===== src/rtl/pulse_receiver.sv =====
// Decodes width-qualified pulses from an asynchronous line into a 3-deep pending-event
// counter, with rejection strobe, wrapping accept counter and sticky overflow flag.
module pulse_receiver #(
    parameter int unsigned MIN_HIGH = 6,
    parameter int unsigned MAX_HIGH = 10,
    parameter int unsigned CNT_W    = 16
) (
    input  logic             clk,
    input  logic             rst,
    input  logic             line_in,
    input  logic             evt_ready,
    input  logic             ovf_clr,
    output logic             evt_valid,
    output logic [1:0]       pend_cnt,
    output logic [CNT_W-1:0] evt_total,
    output logic             err_pulse,
    output logic             ovf
);

    typedef enum logic [1:0] {
        IDLE,
        HIGH,
        STUCK
    } state_t;

    state_t           state_q, state_d;
    logic [3:0]       width_q, width_d;
    logic             sync1_q, sync2_q;
    logic             err_q, err_d;
    logic [1:0]       pend_q, pend_d;
    logic [CNT_W-1:0] total_q, total_d;
    logic             ovf_q, ovf_d;

    logic line_s;
    logic acc;
    logic take;
    logic drop;

    assign line_s = sync2_q;
    assign take   = (pend_q != 2'd0) && evt_ready;

    always_comb begin
        state_d = state_q;
        width_d = width_q;
        err_d   = 1'b0;
        acc     = 1'b0;
        unique case (state_q)
            IDLE: begin
                if (line_s) begin
                    state_d = HIGH;
                    width_d = 4'd1;
                end
            end
            HIGH: begin
                if (line_s) begin
                    if (width_q == 4'(MAX_HIGH)) begin
                        state_d = STUCK;
                        err_d   = 1'b1;
                    end else begin
                        width_d = width_q + 4'd1;
                    end
                end else begin
                    if (width_q >= 4'(MIN_HIGH)) acc = 1'b1;
                    else                         err_d = 1'b1;
                    state_d = IDLE;
                    width_d = 4'd0;
                end
            end
            STUCK: begin
                if (!line_s) begin
                    state_d = IDLE;
                    width_d = 4'd0;
                end
            end
            default: begin
                state_d = IDLE;
                width_d = 4'd0;
            end
        endcase
    end

    always_comb begin
        pend_d  = pend_q;
        drop    = 1'b0;
        total_d = total_q;
        if (acc) total_d = total_q + CNT_W'(1);
        if (acc && !take) begin
            if (pend_q == 2'd3) drop = 1'b1;
            else                pend_d = pend_q + 2'd1;
        end else if (!acc && take) begin
            pend_d = pend_q - 2'd1;
        end
        // A drop in the same cycle as a clear leaves the flag set.
        ovf_d = ovf_q;
        if (ovf_clr) ovf_d = 1'b0;
        if (drop)    ovf_d = 1'b1;
    end

    always_ff @(posedge clk) begin
        if (rst) begin
            sync1_q <= 1'b0;
            sync2_q <= 1'b0;
            state_q <= IDLE;
            width_q <= '0;
            err_q   <= 1'b0;
            pend_q  <= '0;
            total_q <= '0;
            ovf_q   <= 1'b0;
        end else begin
            sync1_q <= line_in;
            sync2_q <= sync1_q;
            state_q <= state_d;
            width_q <= width_d;
            err_q   <= err_d;
            pend_q  <= pend_d;
            total_q <= total_d;
            ovf_q   <= ovf_d;
        end
    end

    assign evt_valid = (pend_q != 2'd0);
    assign pend_cnt  = pend_q;
    assign evt_total = total_q;
    assign err_pulse = err_q;
    assign ovf       = ovf_q;

endmodule


===== config.mk =====
export PLATFORM = asap7
export DESIGN_NAME = pulse_receiver
export DESIGN_NICKNAME = d
export VERILOG_FILES = /design/src/rtl/pulse_receiver.sv
export SDC_FILE = /design/constraint.sdc
export NUM_CORES = 1
export LEC_CHECK = 0
export ABC_AREA = 1
export BUFFER_PORTS_ARGS = -buffer_cell BUFx2_ASAP7_75t_R
export CAP_MARGIN = 20
export CORE_MARGIN = 1.5
export CORE_UTILIZATION = 35
export CORNER = TC
export DETAILED_ROUTE_END_ITERATION = 8
export GPL_TIMING_DRIVEN = 1
export HOLD_SLACK_MARGIN = 10.0
export SYNTH_ARGS = -nofsm -noshare
export SYNTH_HDL_FRONTEND = slang
export SYNTH_SLANG_ARGS = --single-unit

===== constraint.sdc =====
# times in ps, capacitances in fF
create_clock -name clk -period 351 [get_ports clk]
set_clock_uncertainty 10 [all_clocks]
set_input_delay 70.2 -clock clk [delete_from_list [all_inputs] [get_ports clk]]
set_output_delay 70.2 -clock clk [all_outputs]
set_load 1 [all_outputs]

==> run summary <==
Hold Slack: 18.26 ps
DP HPWL: 272.5 microns
Worst-Skew Late Latency: 53 ps
All-Layer GR Usage: 3.691%
CTS tree: done
Min-delay src: line_in
Post-synthesis sequential element count: 28
CP Class: reg -> reg
Grt ovf: 0
Clock slew at reported path FFs: 48 ps
Synth cell types: 26
Wirelength, routed: 349 microns
Rows: 28
GP Congestion: 0.4858
Max Slew Vio Count: 0
Post-DR vias/cell: 5.412
H-tree Lvls: 1
Mean Syn Cell Area: 0.1214 sq um
HP Class: in -> reg
Average wire per standard cell: 1.332 microns
Post-synth ARST share: 0%
R2R cell count: 7
Post-route cell area: 25.38 sq um
Max cap viols: 0
Worst setup SP type: register
Area Overhead vs Synth: 16.85%
Die Span X: 10.88 microns
Cts repair resizes: 0
Seq/Total Area, Yosys: 37.58%
Placed Area: 25.05 sq um
First-pass GRT wire length: 597 microns
Static Leakage: 22.04 nW
Most common flop cell mapped by yosys: DFFHQNx1
Final nets: 212
Initial core utilization: 36.70%
Reg-to-Reg Start: width_q[1]
FF-to-FF setup slack: 82 ps
CTS root buf: BUFx2
Max VDD drop: 1.442 mV
Die height: 10.88 microns
Synthesis warning total: 1
CP endpoint kind: register
Power per cell area: 5728 nW/um^2
Vias in the first global route: 1,328
Fmax achieved: 3714 MHz
DRC: 0
RSZ-0062 raised after global routing: false
Initial drt markers: 20
Total number of vias: 1,418
# Post-CTS Setup Buffers: 0
Share of layout cells above drive strength 1: 29.61%
Core Area: 59.19 sq um
CP Max Fanout: 9
Area leader, netlist: DFFHQNx1
Drt pass-1 iters: 2
Setup Viol. Count Final: 0
Post-Syn Area: 21.72 sq um
ANT nets after route: 0
Run status: finished, final reports clean
Non-Filler Instances: 262
Count of clock tree sinks: 28
Synth top area share: 37.58%
Sum Neg Setup Slack: 0 ps
Hold-fix buffers, CTS: 0
Inst Count DP: 258
Synthesized Nets: 184
Measured slew at the worst slew-check pin: 92.05 ps
Crit path time final: 269.3 ps
DR WL M4: 24 microns
Fin. Hold Viols: 0
Wl on M2: 160 microns
Routed length on M3: 156 microns
Largest net degree at the start of global routing: 19
Power consumption: 0.0001454 W
Port-buffer cells: 25
Hold path cells: 2
I/O pin count: 26
Relative slew slack: 71.23%
Clock buffer depth: 2
DIE AREA: 118.3 sq um
Hold Path Sink: sync1_q
End of the worst register-to-register path: evt_total[15]
Cts bufs inserted: 3
Gate Count Post-Synth: 179
Final period utilization: 76.71%
Arrival @ worst endpoint: 301 ps
Inserted Diodes: 0
Worst EP required: 383 ps
Synth area leaders: DFFHQNx1 (38%), NOR2x1 (8.5%), AOI21x1 (8.1%), NAND2x1 (6.8%), INVx1 (5.4%)
cell usage in the layout, fill, tap and decap left out, drive strengths merged, types with 2 or more instances in the layout:
master | synthesis | final
OA21 | 5 | 5
INV | 31 | 31
AOI211 | 3 | 3
AOI21 | 15 | 15
AO21 | 12 | 12
OR3 | 3 | 3
OAI21 | 3 | 3
AND3 | 11 | 11
AND2 | 10 | 10
OR2 | 2 | 2
DFFHQN | 28 | 28
NOR3 | 2 | 2
BUF | 3 | 30
NOR2 | 24 | 24
NAND2 | 21 | 21
Yosys cell counts, types with 2 or more instances:
cell / n
NOR2x2: 3
INVx1: 27
NAND2x1: 17
DFFHQNx1: 28
INVx2: 3
OAI21x1: 3
AOI21x1: 15
NAND2x2: 4
AOI211x1: 3
OR2x2: 2
OR3x1: 3
OA21x2: 5
BUFx2: 3
AND3x1: 10
NOR3x1: 2
AND2x2: 10
AO21x1: 12
NOR2x1: 21
worst max-delay path by stage:
stage          slack, ps  cells after the start       start            end
2_1_floorplan         97                      6  state_q[1]  evt_total[15]
3_3_place_gp          88                      6  state_q[1]  evt_total[15]
3_5_place_dp          84                      6  state_q[1]  evt_total[15]
4_1_cts               82                      7  width_q[1]  evt_total[15]
5_1_grt               71                      7  width_q[1]  evt_total[15]
6_report              82                      7  width_q[1]  evt_total[15]
layout make-up:
class,count,area [sq um]
clock buffers,4,0.3353
fillers,334,33.81
inverters,31,1.429
multi-input cells,117,11.91
flip-flops and latches,28,8.165
well taps,56,1.633
repair buffers,26,1.910
cells by family after synthesis:
kind of cell | share of synthesized area [%]
compound gates | 20.40
xor+xnor | 0.7383
buf+inv | 7.584
flops | 37.58
simple gates | 33.69
critical path: stages (launching register included):
cell	delay [ps]
DFFHQNx1	73
INVx1	20
AOI21x1	22
NOR2x2	32
NAND2x2	32
NOR3x1	26
AND2x2	29
NOR2x2	10
registers in the layout (all words and copies together) (netlist names):
signal / cells
line_s: 1
evt_total: 16
state_q: 2
err_pulse: 1
pend_cnt: 2
ovf: 1
width_q: 4
sync1_q: 1
per-layer routing:
layer	track usage, %	share of wire (%)	up-vias
M6	0	0	0
M2	8.538	46	727
M5	0.7896	2.3	0
M3	6.886	45	52
M7	0	0	-
M4	1.729	6.9	17
M1	-	-	622
power by group:
| group | total (W) | switching [W] | internal (W) | leakage, nW |
|---|---|---|---|---|
| Sequential | 0.0000949 | 0.000000808 | 0.0000941 | 6.14 |
| Clock | 0.0000426 | 0.0000286 | 0.0000141 | 0.341 |
| Combinational | 0.00000782 | 0.00000451 | 0.00000329 | 15.6 |
| Total | 0.000145 | 0.0000339 | 0.000111 | 22.0 |
stage by stage:
stage | setup slack (ps) | utilization, %
final | 81.75 | 42.88
after global routing | 71.03 | 42.88
after CTS | 82.46 | 42.88
after detailed placement | 84.44 | 42.32
after global placement | 87.83 | 42.32
after floorplan | 97.38 | -
(Power assumes the default switching activity.)
